$ cat src/rtl/dmem_write_tracer.sv
// -----------------------------------------------------------------------------
// dmem_write_tracer
//
// A passive monitor that sits downstream of system_debug. It records every
// data-memory write into a first-word-fall-through trace FIFO and counts
// retired instructions. When the halt instruction (jump-to-self) appears, it
// freezes capture and counting. The trace is drained through a valid/ready
// port, so consumers do not need to snoop the register file hierarchically.
//
// Ports:
//   clock, reset       rising-edge clock; asynchronous active-high reset
//   clear              synchronous return to reset state (FIFO emptied)
//   instruction        current instruction word
//   dmem_we            data-memory write enable
//   alu_out            data-memory address; low ADDR_BITS are recorded
//   dmem_wd            data-memory write data
//   out_valid          head trace entry available
//   out_ready          consumer accepts the head entry
//   out_addr/data/seq  head entry fields (zero while out_valid = 0)
//   instr_count        retired-instruction counter, saturating
//   halted             halt instruction has been seen
//   overflow           sticky: at least one write was dropped on a full FIFO
//   drop_count         number of dropped writes, saturating
// -----------------------------------------------------------------------------
module dmem_write_tracer #(
  parameter int          DEPTH      = 16,  // power of two, >= 2
  parameter int          ADDR_BITS  = 10,  // < 32
  parameter logic [31:0] HALT_INSTR = 32'h0800001F
) (
  input  logic                 clock,
  input  logic                 reset,
  input  logic                 clear,
  input  logic [31:0]          instruction,
  input  logic                 dmem_we,
  input  logic [31:0]          alu_out,
  input  logic [31:0]          dmem_wd,
  output logic                 out_valid,
  input  logic                 out_ready,
  output logic [ADDR_BITS-1:0] out_addr,
  output logic [31:0]          out_data,
  output logic [15:0]          out_seq,
  output logic [15:0]          instr_count,
  output logic                 halted,
  output logic                 overflow,
  output logic [7:0]           drop_count
);

  localparam int PTR_W = $clog2(DEPTH);
  localparam int CNT_W = PTR_W + 1;

  typedef enum logic {
    S_RUN,
    S_HALTED
  } state_t;

  typedef struct packed {
    logic [ADDR_BITS-1:0] addr;
    logic [31:0]          data;
    logic [15:0]          seq;
  } entry_t;

  state_t           state_q, state_d;
  logic [PTR_W-1:0] wr_ptr_q, wr_ptr_d;
  logic [PTR_W-1:0] rd_ptr_q, rd_ptr_d;
  logic [CNT_W-1:0] count_q, count_d;
  logic [15:0]      instr_count_q, instr_count_d;
  logic             overflow_q, overflow_d;
  logic [7:0]       drop_count_q, drop_count_d;

  entry_t mem_q [DEPTH];
  entry_t head;
  entry_t new_entry;

  logic is_halt, in_run, empty, full, pop, capture, push, drop, mem_we;

  // The upper address bits are intentionally not recorded.
  logic unused_alu_hi;
  assign unused_alu_hi = ^alu_out[31:ADDR_BITS];

  // NOTE: every signal assigned here receives a default first, so no path leaves it unassigned and no latch is inferred.
  always_comb begin
    is_halt   = (instruction == HALT_INSTR);
    in_run    = (state_q == S_RUN);
    empty     = (count_q == '0);
    full      = (count_q == CNT_W'(DEPTH));
    pop       = !empty && out_ready;
    capture   = in_run && dmem_we && !is_halt;
    // A full FIFO still accepts a write when the head leaves in the same cycle.
    push      = capture && (!full || pop);
    drop      = capture && full && !pop;
    new_entry = '{addr: alu_out[ADDR_BITS-1:0], data: dmem_wd, seq: instr_count_q};

    state_d       = state_q;
    wr_ptr_d      = wr_ptr_q;
    rd_ptr_d      = rd_ptr_q;
    count_d       = count_q;
    instr_count_d = instr_count_q;
    overflow_d    = overflow_q;
    drop_count_d  = drop_count_q;
    mem_we        = 1'b0;

    if (clear) begin
      state_d       = S_RUN;
      wr_ptr_d      = '0;
      rd_ptr_d      = '0;
      count_d       = '0;
      instr_count_d = '0;
      overflow_d    = 1'b0;
      drop_count_d  = '0;
    end else begin
      if (in_run && is_halt) state_d = S_HALTED;

      if (in_run && !is_halt && instr_count_q != 16'hFFFF)
        instr_count_d = instr_count_q + 16'd1;

      mem_we = push;
      // Pointers wrap naturally because DEPTH is a power of two.
      if (push) wr_ptr_d = wr_ptr_q + PTR_W'(1);
      if (pop)  rd_ptr_d = rd_ptr_q + PTR_W'(1);

      unique case ({push, pop})
        2'b10:   count_d = count_q + CNT_W'(1);
        2'b01:   count_d = count_q - CNT_W'(1);
        default: count_d = count_q;
      endcase

      if (drop) begin
        overflow_d = 1'b1;
        if (drop_count_q != 8'hFF) drop_count_d = drop_count_q + 8'd1;
      end
    end
  end

  // NOTE: sequential state uses non-blocking assignments so every flop samples pre-edge values regardless of statement order.
  always_ff @(posedge clock or posedge reset) begin
    if (reset) begin
      state_q       <= S_RUN;
      wr_ptr_q      <= '0;
      rd_ptr_q      <= '0;
      count_q       <= '0;
      instr_count_q <= '0;
      overflow_q    <= 1'b0;
      drop_count_q  <= '0;
    end else begin
      state_q       <= state_d;
      wr_ptr_q      <= wr_ptr_d;
      rd_ptr_q      <= rd_ptr_d;
      count_q       <= count_d;
      instr_count_q <= instr_count_d;
      overflow_q    <= overflow_d;
      drop_count_q  <= drop_count_d;
    end
  end

  // NOTE: the storage array is not reset. Emptiness is carried by count_q, and the outputs are masked while empty, so stale contents are never observed.
  always_ff @(posedge clock) begin
    if (mem_we) mem_q[wr_ptr_q] <= new_entry;
  end

  // First-word-fall-through read. The outputs are driven only from registers,
  // and they are forced to zero when empty so that they never show X.
  always_comb begin
    head      = mem_q[rd_ptr_q];
    out_valid = !empty;
    out_addr  = empty ? '0 : head.addr;
    out_data  = empty ? '0 : head.data;
    out_seq   = empty ? '0 : head.seq;
  end

  assign instr_count = instr_count_q;
  assign halted      = (state_q == S_HALTED);
  assign overflow    = overflow_q;
  assign drop_count  = drop_count_q;

endmodule

$ cat config.mk
export PLATFORM = asap7
export DESIGN_NAME = dmem_write_tracer
export DESIGN_NICKNAME = d
export VERILOG_FILES = /design/src/rtl/dmem_write_tracer.sv
export SDC_FILE = /design/constraint.sdc
export NUM_CORES = 1
export LEC_CHECK = 0
export BUFFER_PORTS_ARGS = -buffer_cell BUFx2_ASAP7_75t_R
export CAP_MARGIN = 20
export CORE_ASPECT_RATIO = 0.5
export CORE_MARGIN = 1
export CORE_UTILIZATION = 60
export CORNER = TC
export CTS_CLUSTER_SIZE = 12
export DETAILED_ROUTE_END_ITERATION = 16
export PLACE_DENSITY_LB_ADDON = 0.1
export SLEW_MARGIN = 20
export SYNTH_ARGS = -nofsm -noshare
export SYNTH_HDL_FRONTEND = slang
export SYNTH_SLANG_ARGS = --single-unit
$ cat constraint.sdc
# times in ps, capacitances in fF
create_clock -name clock -period 450 [get_ports clock]
set_clock_uncertainty 5 [all_clocks]
set_input_delay 22.5 -clock clock [delete_from_list [all_inputs] [get_ports clock]]
set_output_delay 22.5 -clock clock [all_outputs]
set_load 10 [all_outputs]
# Word level (Yosys, flattened, before mapping)
# Memory sizes are Yosys's and may differ from the RTL's.
# Cells that the tools add are included.
[classes]
reduce_logical = 23
bitwise = 1
muxes = 21
n_addsub = 6
n_eq_ne = 6
[ops]
columns = ["operator", "n"]
rows = [
  ["two-way mux 16 bit", 3],
  ["== test 32 x 28 -> 1 bit, second input constant", 1],
  ["two-way mux 32 bit", 1],
  ["two-way mux 8 bit", 3],
  ["adder 16 x 1 -> 16 bit, second input constant", 1],
  ["two-way mux 4 bit", 4],
  ["!= test 16 bit, second input constant", 1],
  ["nonzero test 2 bit", 6],
  ["two-way mux 10 bit", 1],
  ["case mux 5 bit (2 select lines)", 1],
  ["logical AND 1 bit", 9],
  ["adder 4 x 1 -> 4 bit, second input constant", 2],
  ["adder 8 x 1 -> 8 bit, second input constant", 1],
  ["!= test 8 bit, second input constant", 1],
  ["two-way mux 1 bit", 7],
  ["adder 5 x 1 -> 5 bit, second input constant", 1],
  ["== test 5 bit, second input constant", 1],
  ["logical NOT 5 bit", 1],
  ["two-way mux 5 bit", 1],
  ["subtractor 5 x 1 -> 5 bit, second input constant", 1],
  ["logical NOT 1 bit", 4],
  ["nonzero test 3 bit", 1],
  ["== test 2 x 1 -> 1 bit, second input constant", 1],
  ["== test 2 bit, second input constant", 1],
  ["3 further kinds", 3],
]
[word_totals]
wordCells = 65
input_bits = 101
regBits = 39
ramBits = 928
mem_count = 1
out_inout_bits = 85
[memory_table]
columns = ["memory", "words", "width", "rd", "rd_clocked_by_memory_dff", "write_ports", "line_no", "rtl"]
rows = [
  ["mem_q", 16, 58, 1, 0, 1, "70", "entry_t mem_q [DEPTH];"],
]

# Logic depth before layout (Yosys ltp)
# Gate-level depths: netlist of the first run.
[depth]
word_depth = 8
ltp_mapped = 13
ltp_nobuf = 11

# Least setup slack after synthesis of the first run
# OpenSTA, ideal clock, no wires.
[synth_path]
path_type = "input-to-reg"
startpoint = "in instruction[8]"
endpoint = "reg count_q[3]"
t_required_ps = 426.2
setup_time_ps = 18.8
path_buffers = 2
setup_slack_ps = 22.4
path_stages = 13
arrival_ps = 403.8
cell_sequence = "OR4x1 -> OR5x1 -> OR4x1 -> BUFx3 -> BUFx3 -> AOI21x1 -> FAx1 -> INVx1 -> FAx1 -> INVx1 -> AND4x1 -> OA21x2 -> OA21x2"
[synth_via]
elab_chain_len = 7
word_cells_on_any_way = 9
cone_classes = "eq/ne: 3; mux: 2; reduce/logical: 4"
[synth_lines]
columns = ["element", "line_no", "rtl"]
rows = [
  ["from (decl)", "33", "input logic [31:0] instruction,"],
  ["== test 32 x 28 -> 1 bit *", "82", "is_halt = (instruction == HALT_INSTR);"],
  ["logical NOT 1 bit *", "87", "capture = in_run && dmem_we && !is_halt;"],
  ["logical AND 1 bit *", "87", ""],
  ["logical AND 1 bit *", "89", "push = capture && (!full || pop);"],
  ["== test 2 x 1 -> 1 bit / == test 2 bit (equally long branches)", "121", "unique case ({push, pop})"],
  ["case mux 5 bit (2 select lines)", "121", ""],
  ["two-way mux 5 bit", "102", "if (clear) begin"],
  ["to (signal assigned)", "148", "count_q <= count_d;"],
  ["to (decl)", "65", "logic [CNT_W-1:0] count_q, count_d;"],
]
# Mark *: on every way between the ends. The rest lies on a longest branch, timed or not.
# A chain may end at the register's enable or synchronous reset.

# Worst setup path after layout of the first run
[layout_path]
startpoint = "reg rd_ptr_q[1]"
endpoint = "out out_seq[2]"
[layout_via]
elab_chain_len = 2
[layout_lines]
columns = ["element", "line_no", "rtl"]
rows = [
  ["from (decl)", "64", "logic [PTR_W-1:0] rd_ptr_q, rd_ptr_d;"],
  ["from (signal assigned)", "147", "rd_ptr_q <= rd_ptr_d;"],
  ["memory read (16 x 58 bit)", "n/a", ""],
  ["two-way mux 16 bit", "167", "out_seq = empty ? '0 : head.seq;"],
  ["to (decl)", "41", "output logic [15:0] out_seq,"],
]
# Every way passes these cells.

==> run_results.csv, run 1 <==
group,metric,value,unit
outcome,outcome,"finished with violations",
outcome,violations,"setup timing",
clock_network,cts_buffers,90,
setup_path,r2r_end,"mem_q[15][21]",
final_layout,final_common_cell,"DFFHQNx1",
floorplan,fp.dieH,25.9,um
global_route,grt_max_degree,91,
detailed_routing,num_vias,53000,
detailed_routing,drt-initial-drc-count,1217,
place,placedCellCount,5438,
floorplan,rows,88,
sta,fmax,2130,MHz
floorplan,die_area,1290,um^2
power_and_ir_drop,powerDensity,13400,nW/um^2
sta,hold_slack,10.2,ps
job,maxCapViolCount,0,
logic_synthesis,synth_cell_type_count,37,
detailed_routing,viasPerCell,9.14,
clock_network,path_clk_slew,12,ps
global_route,top_usage_layer,"M2",
global_route,gr-usage-m2,39.5,%
sta,finalSetupViolCount,43,
place,dp_hpwl,9920,um
detailed_routing,wl_m2,6290,um
hold_path,worstHoldPathCells,5,
sta,slew_viol_final,0,
global_route,gr-usage-m4,4.74,%
logic_synthesis,ys_seq_elements,967,
final_layout,final_core_util,67.0,%
place,pre_cts_slack,25.6,ps
floorplan,initial_core_util,60.4,%
detailed_routing,drt_drc_violations_left,0,
setup_path,worstSetupStartpointType,"flop",
setup_path,cp_max_fo,57,
final_layout,num-nets-final,5664,
final_layout,filler_cell_count,5739,
clock_network,htree_levels,3,
logic_synthesis,yosysWarnings,1,
setup_path,critical_path.top_delay_family,"compound AO/OA/AOI/OAI gates",
sta,slew_headroom,27.6,%
global_route,grt_pass1_wl,26400,um
sta,timing.final.ws_setup,-19.5,ps
setup_path,rr_startpoint,"count_q[3]",
sta,hold_viol_final,0,
logic_synthesis,syn_area_per_cell,0.127,um^2
setup_path,endpoint_kind,"output pin",
detailed_routing,dr.pass1.iters,5,
detailed_routing,wl_m3,8580,um
sta,period_minus_slack,470,ps
final_layout,multiInputGateArea,336,um^2
setup_path,crit_chain,"BUFx6f, BUFx12f, OA211x2, OR3x1, OA211x2, OA21x2, BUFx6f",
logic_synthesis,syn-cell-area,684,um^2
place,gp_congestion,0.568,
power_and_ir_drop,p_leak,787,nW
detailed_routing,antenna_left,0,
global_route,gr-total-overflow,0,
detailed_routing,routedWlPerCell,3.10,um
final_layout,seqCellArea,285,um^2
setup_path,cpPeakStageDelay,70,ps
floorplan,die_width,49.8,um
final_layout,layout-drive-gt1-share,29.2,%
detailed_routing,drt-total-wl,18000,um
global_route,grt_pass1_vias,46500,
setup_path,critPathSlowestCell,"OA211x2",
floorplan,core-area,1130,um^2
hold_path,hold_class,"input pin to flop",
floorplan,io-pin-count,186,
clock_network,numClockSinks,967,
logic_synthesis,synth_cells,5377,
clock_network,cts_tree,"built",
clock_network,clockBufferDepth,3,
detailed_routing,routed-wl-m4,2780,um
setup_path,cp.required,423,ps
hold_path,worst_hold_startpoint,"clear",
hold_path,whs_endpoint,"instr_count[15]",
final_layout,final_cells,5802,
logic_synthesis,ys_seq_area_share,41.7,%
sta,rsz0062_at_grt,"true",
final_layout,final_cell_mix,"DFFHQNx1, AO21x1, AOI21x1",
global_route,m3_usage,32.5,%
sta,final.setup.tns,-361,ps
setup_path,cp.arrival,442,ps
sta,tightest_slew,232,ps
final_layout,antenna_cells,0,
global_route,track_usage,16.2,%
final_layout,area_growth,10.9,%
clock_network,clockRootBuffer,"BUFx16f",
setup_path,r2r_slack,26,ps
sta,fin_crit_sh,104,%
clock_network,clk_latency,97,ps
place,io_buffers,163,
power_and_ir_drop,ir_drop,0.00807,V
setup_path,crit_buf_inv,3,
setup_path,critPathKind,"flop to output pin",
setup_path,reg2reg_depth,7,
## Yosys cell counts
cell type	instances	area, um^2
OR3x1	184	16.1
OR4x1	14	1.43
AOI21x1	528	61.6
NOR3x1	3	0.481
NAND3x1	4	0.642
BUFx4f	13	1.52
AND5x1	5	0.583
AND2x2	86	7.52
AND4x1	11	1.12
OA21x2	301	30.7
XNOR2x2	9	1.44
AO21x1	856	74.9
NAND2x1	417	36.5
AOI211x1	3	0.525
OR2x2	1	0.0875
AO32x1	2	0.233
DFFHQNx1	928	271
OR5x1	5	0.583
AND3x1	386	33.8
TIEHIx1	1	0.0437
DFFASRHQNx1	39	14.8
BUFx6f	3	0.437
OAI21x1	69	8.05
NOR2x1	16	1.40
OAI22x1	2	0.292
AND2x4	2	0.292
AO31x2	1	0.233
INVx1	458	20.0
BUFx3	77	6.74
OA211x2	466	54.4
AND3x2	1	0.102
OA221x2	1	0.233
FAx1	2	0.408
BUFx2	469	34.2
BUFx12f	1	0.262
NAND2x2	12	1.75
AO221x1	1	0.146
## worst max-delay path by stage
stage,start,to,slack (ps),cells past startpoint
3_3_place_gp,instruction[8],count_q[3],28,12
2_1_floorplan,instruction[8],count_q[3],22,13
6_report,rd_ptr_q[1],out_seq[2],-20,7
3_5_place_dp,instruction[8],count_q[3],26,12
4_1_cts,rd_ptr_q[0],out_seq[12],-13,9
5_1_grt,rd_ptr_q[1],out_seq[4],-30,7
## area by class of cell
cell class	count	area share, %
well taps	221	0.849
inverters	458	2.66
clock inverters	7	0.165
tie cells	39	0.225
clock buffers	105	5.24
repair buffers	617	8.94
flip-flops and latches	967	37.6
multi-input cells	3388	44.3
## what timing repair did
action	CTS	global route
endpoints found under the setup margin	58	57
gates cloned	26	7
endpoints found under the hold margin	745	0
hold buffers	179	0
pin swaps	29	18
gates resized for setup	272	44
setup buffers	31	11
## registers in the layout, summed over array words and instances, names as in the netlist
| name | flops |
|---|---|
| halted | 1 |
| overflow | 1 |
| mem_q | 928 |
| count_q | 5 |
| drop_count | 8 |
| rd_ptr_q | 4 |
| instr_count | 16 |
| wr_ptr_q | 4 |
## report_power, final
part	internal (mW)	switching, mW
logic	1.90	1.93
registers	3.10	0.218
clock network	2.00	1.02
## per-layer routing
| metal | up-vias | share of wire [%] |
|---|---|---|
| M7 | - | 0 |
| M4 | 344 | 15 |
| M6 | 0 | 0.011 |
| M3 | 4485 | 48 |
| M2 | 29400 | 35 |
| M5 | 2 | 1.7 |
| M1 | 18800 | - |
## worst min-delay path, stage by stage
cell,delay (ps)
BUFx2,13
BUFx2,16
BUFx2,17
BUFx3,35
AOI21x1,15
## stage by stage
step                      power [mW]  area, um^2
after floorplan                 6.16         686
after global placement          6.60         685
after detailed placement        6.62         685
after CTS                       10.1         756
after global routing            10.4         759
final                           10.2         759
## logic make-up after synthesis
group,count (synthesis),synth area share [%]
AOI/OAI and AO/OA,2230,33.8
and+or+nand+nor,1147,15.0
buffers and inverters,1021,9.24
DFF,967,41.7
xor gates and xnor gates,9,0.211
adders and majority gates,2,0.0597
other,1,0.00639
Note: power is estimated with default switching activity, not from simulation.
==> run 2, diff against run 1 <==
- BUFFER_PORTS_ARGS: -buffer_cell BUFx2_ASAP7_75t_R -> unset
- DONT_BUFFER_PORTS: unset -> 1
- TNS_END_PERCENT: unset -> 30
==> run 2 against run 1 <==
Compared with the run above:
- the flow finishes with violations (slew limit, setup timing)
- worst hold slack improved by 9.2 ps
- register-to-register slack lost 10 ps
- critical path depth grew 2
- setup slack better by 10 ps
- critical path type unchanged
- critical endpoint is now out_data[30]
==> run_results.csv, run 2 (synthesized netlist as in run 1, its figures left out) <==
group,metric,value,unit
outcome,outcome,"finished with violations",
outcome,violations,"slew limit, setup timing",
sta,fmax,2180,MHz
floorplan,die_area,1290,um^2
final_layout,area_growth,9.00,%
global_route,grt_pass1_vias,45600,
final_layout,regMostFlops,"mem_q",
setup_path,endpoint_kind,"output pin",
detailed_routing,drt-total-wl,18000,um
job,maxCapViolCount,0,
place,gp_congestion,0.560,
sta,timing.final.ws_setup,-9.17,ps
sta,finalSetupViolCount,21,
floorplan,io-pin-count,186,
power_and_ir_drop,p_leak,770,nW
clock_network,path_clk_slew,13,ps
detailed_routing,drt-initial-drc-count,1308,
final_layout,num-nets-final,5553,
floorplan,initial_core_util,60.4,%
setup_path,critPathKind,"flop to output pin",
final_layout,seqCellArea,285,um^2
detailed_routing,antenna_left,0,
detailed_routing,wl_m2,6360,um
detailed_routing,routedWlPerCell,3.17,um
clock_network,clockRootBuffer,"BUFx16f",
power_and_ir_drop,total_power,9.78,mW
final_layout,multiInputGateArea,336,um^2
sta,slew_headroom,-6.66,%
sta,period_minus_slack,459,ps
detailed_routing,wl_m3,8550,um
final_layout,largest_reg_flops,928,
sta,slew_viol_final,21,
setup_path,cp.arrival,432,ps
clock_network,cts_tree,"built",
setup_path,reg2reg_depth,6,
floorplan,die_width,49.8,um
final_layout,final_cell_mix,"DFFHQNx1, AO21x1, AOI21x1",
sta,hold_slack,19.5,ps
final_layout,antenna_cells,0,
detailed_routing,routed-wl-m4,2770,um
final_layout,layout-drive-gt1-share,27.5,%
power_and_ir_drop,powerDensity,13100,nW/um^2
clock_network,clk_latency,95,ps
sta,rsz0062_at_grt,"true",
floorplan,fp.dieH,25.9,um
sta,tightest_slew,341,ps
detailed_routing,viasPerCell,9.23,
detailed_routing,dr.pass1.iters,7,
setup_path,cp_max_fo,26,
final_layout,filler_cell_count,5775,
place,dp_hpwl,9420,um
setup_path,cp.required,423,ps
detailed_routing,drt_drc_violations_left,0,
clock_network,numClockSinks,967,
clock_network,htree_levels,3,
detailed_routing,num_vias,52500,
global_route,track_usage,15.8,%
sta,fin_crit_sh,102,%
hold_path,hold_class,"input pin to flop",
clock_network,clockBufferDepth,3,
floorplan,core-area,1130,um^2
global_route,grt_max_degree,121,
global_route,grt_pass1_wl,25900,um
global_route,gr-total-overflow,0,
clock_network,cts_buffers,90,
floorplan,rows,88,
sta,hold_viol_final,0,
power_and_ir_drop,ir_drop,0.00599,V
place,io_buffers,0,
setup_path,worstSetupStartpointType,"flop",
hold_path,worstHoldPathCells,5,
final_layout,final_common_cell,"DFFHQNx1",
==> run 2: changes by cell type in the layout (fill, tap and decap cells not counted), sizes merged <==
cell,change
BUF,-111
CKINVDC,-1
INV,-4
==> run 2: what timing repair did <==
action                                 in CTS  in global routing
endpoints found under the hold margin     733                  0
setup endpoints to repair                  58                 58
setup buffers                              11                 19
gates resized for setup                   104                 41
hold buffers                              270                  0
pin swaps                                  28                 56
cloned                                     16                 17
==> run 2: area by class of cell <==
class                      instances  area share [%]
tie                               39           0.229
clock buffer                     105            5.48
timing repair buffer             506            7.40
sequential                       967            38.3
multi-input combinational       3388            45.0
tap                              221           0.864
inverter                         458            2.71
clock inverter                     2          0.0391
==> run 2: final timing paths <==
kind	start	to	slack [ps]
setup / recovery	rd_ptr_q[0]	out_data[30]	-9
hold / removal	instruction[17]	wr_ptr_q[2]	19
setup reg to reg	count_q[3]	mem_q[5][19]	15
hold reg to reg	mem_q[10][3]	mem_q[10][3]	47
max in group asynchronous	reset	rd_ptr_q[3]	370
min in group asynchronous	reset	halted	20
==> run 2: power by group <==
part           switching [mW]  internal [mW]  total, mW
registers               0.215           3.10       3.32
clock network            1.00           2.04       3.04
logic                    1.84           1.57       3.41
total                    3.06           6.72       9.78
==> run 2: routing by layer <==
metal	track usage, %	up-vias	share of wire [%]
M2	39.5	29100	35
M7	0	-	0
M1	-	18600	-
M3	31.9	4393	47
M4	3.67	389	15
M5	2.07	4	1.9
M6	0	2	0.0055
==> run 2: stage by stage <==
step	TNS [ps]	setup WS (ps)	utilization (%)	instance area, um^2	instances
3_3_place_gp	0	42.6	59.1	670	5246
6_report	-57.5	-9.17	65.8	746	5686
5_1_grt	-758	-20.1	65.8	746	5686
2_1_floorplan	0	22.4	-	686	5415
3_5_place_dp	0	39.0	59.1	670	5246
4_1_cts	-33.9	-3.87	65.2	739	5650
==> run 2: critical path: stages, from the launching register on <==
cell and delay [ps]:
DFFASRHQNx1 59, BUFx6f 27, BUFx16f 25, BUFx6f 20
BUFx12f 20, NAND2x1 13, OA211x2 35, OR3x1 29
OA211x2 38, OA21x2 44
==> run 3, diff against run 2 <==
- clock period: 450 -> 560 ps (I/O delays scaled with it)
==> run 3 against run 2 <==
Compared with the run above:
- the run still ends with slew limit, setup timing unresolved
- sequential cell count did not move
- via count fell by 3.4%
- global-route usage fell by 0.63 points
- utilization fell by 2.0 points
- count of clock-buffer cells in the layout did not move
- setup slack improved by 8.5 ps
- worst hold slack got worse by 12 ps
- total power fell by 23%
- sequential power fell by 20%
==> run_results.csv, run 3 (synthesized netlist as in run 1, its figures left out) <==
group,metric,value,unit
clock_network,clockBufferDepth,3,
detailed_routing,routed-wl-m4,2210,um
sta,period_minus_slack,561,ps
power_and_ir_drop,pwr-share-comb,32.7,%
floorplan,die_width,49.8,um
floorplan,initial_core_util,60.4,%
power_and_ir_drop,p_int,5.21,mW
clock_network,post-cts-setup-buffer-count,0,
sta,tightest_slew,361,ps
setup_path,cp_max_fo,71,
clock_network,cts_tree,"built",
final_layout,area_growth,5.75,%
detailed_routing,drt_drc_violations_left,0,
floorplan,fp.dieH,25.9,um
detailed_routing,wl_m3,8030,um
global_route,grt_max_degree,125,
setup_path,cpPeakStageDelay,104,ps
detailed_routing,wl_m2,6170,um
global_route,grt_pass1_wl,25100,um
outcome,violations,"slew limit, setup timing",
final_layout,antenna_cells,0,
final_layout,largest_reg_flops,928,
clock_network,clockRootBuffer,"BUFx16f",
sta,fin_crit_sh,100,%
sta,hold_slack,7.86,ps
floorplan,die_area,1290,um^2
clock_network,clk_latency,97,ps
power_and_ir_drop,total_power,7.57,mW
sta,slew_headroom,-12.7,%
place,gp_congestion,0.561,
power_and_ir_drop,p_leak,718,nW
setup_path,cp.arrival,528,ps
place,io_buffers,0,
setup_path,cp.required,527,ps
sta,fmax,1780,MHz
final_layout,layout-drive-gt1-share,25.5,%
place,pre_cts_slack,113,ps
detailed_routing,drt-initial-drc-count,1282,
floorplan,rows,88,
sta,finalSetupViolCount,1,
power_and_ir_drop,ir_drop,0.00454,V
sta,timing.final.ws_setup,-0.720,ps
sta,hold_viol_final,0,
power_and_ir_drop,swShare,31.2,%
setup_path,crit_top_cell,"OA211x2",
outcome,outcome,"finished with violations",
setup_path,worstSetupStartpointType,"flop",
power_and_ir_drop,power.share.clock,32.0,%
setup_path,critical_path.top_delay_family,"compound AO/OA/AOI/OAI gates",
floorplan,core-area,1130,um^2
detailed_routing,routedWlPerCell,3.02,um
clock_network,htree_levels,3,
global_route,gr-total-overflow,0,
setup_path,crit_chain,"BUFx6f, OA211x2, OR3x1, OA211x2, OA21x2",
final_layout,regMostFlops,"mem_q",
floorplan,io-pin-count,186,
clock_network,cts_buffers,90,
global_route,grt_pass1_vias,45000,
detailed_routing,num_vias,50700,
power_and_ir_drop,power.switching,2.36,mW
sta,slew_viol_final,37,
setup_path,endpoint_kind,"output pin",
setup_path,crit_buf_inv,1,
job,maxCapViolCount,0,
power_and_ir_drop,p_seq_share,35.2,%
clock_network,path_clk_slew,12,ps
setup_path,critPathSlowestCell,"OA211x2",
final_layout,filler_cell_count,5787,
setup_path,critPathKind,"flop to output pin",
detailed_routing,dr.pass1.iters,4,
detailed_routing,drt-total-wl,16800,um
detailed_routing,antenna_left,0,
hold_path,hold_class,"input pin to async pin",
final_layout,num-nets-final,5412,
final_layout,final_core_util,63.9,%
final_layout,final_common_cell,"DFFHQNx1",
place,dp_hpwl,8910,um
final_layout,final_cell_mix,"DFFHQNx1, AO21x1, AOI21x1",
clock_network,numClockSinks,967,
detailed_routing,viasPerCell,9.15,
power_and_ir_drop,powerDensity,10500,nW/um^2
sta,rsz0062_at_grt,"true",
global_route,track_usage,15.2,%
sta,final.setup.tns,-0.720,ps
[run 3: changes by cell type in the layout (fill, tap and decap cells not counted), moves of 2 or more]
cell,change
BUFx4f,-7
NAND2x2,-3
BUFx3,-43
BUFx8,-12
BUFx4,-2
BUFx6f,-23
BUFx2,-16
NAND2x1,+3
BUFx12f,-21
BUFx16f,-18
[run 3: metal layers]
layer | global-route usage [%] | part of all wire, % | vias to the layer above
M1 | - | - | 18300
M2 | 37.7 | 37 | 28300
M3 | 30.9 | 48 | 3770
M4 | 3.36 | 13 | 355
M5 | 2.05 | 2.0 | 0
M6 | 0 | 0 | 0
M7 | 0 | 0 | -
[run 3: layout make-up]
cell class	instances	area (um^2)	area share, %
tie cells	39	1.71	0.236
flip-flops and latches	967	285	39.5
well taps	221	6.44	0.891
inverters	458	20.1	2.79
repair buffers	365	33.3	4.60
clock buffers	105	40.5	5.60
clock inverters	2	0.525	0.0726
multi-input cells	3388	335	46.4
[run 3: stage by stage]
step           cells  area, um^2
2_1_floorplan   5415         686
6_report        5545         723
3_3_place_gp    5180         662
3_5_place_dp    5180         662
4_1_cts         5540         722
5_1_grt         5545         723
[run 3: repair_timing]
action / 4_1_cts / 5_1_grt
resized for setup: 0 / 1
setup endpoints to repair: 0 / 7
endpoints found under the hold margin: 749 / 0
hold buffers: 253 / 0
[run 3: worst reg2reg max path, delay by kind of cell (launching register included)]
family                 cells  stage delay (ps)
and+or+nand+nor            3              199
AOI/OAI and AO/OA          2               91
buffers and inverters      2               76
DFF                        1               76
[run 3: worst paths after layout]
path	startpoint	to	slack, ps	cells after the start
min in group clock	dmem_wd[15]	mem_q[15][31]	10	4
setup reg to reg	count_q[3]	mem_q[4][26]	95	7
max in group asynchronous	reset	instr_count[2]	482	5
setup / recovery	rd_ptr_q[1]	out_data[2]	-0.7	5
hold / removal	reset	overflow	8	5
hold reg to reg	mem_q[2][0]	mem_q[2][0]	47	1
[run 3: power groups by stage]
stage	registers, mW	logic, mW	clock network (mW)
after global placement	2.72	2.39	0
after detailed placement	2.72	2.40	0
final	2.67	2.48	2.43
after CTS	2.67	2.47	2.42
after floorplan	2.71	2.25	0
after global routing	2.68	2.57	2.49
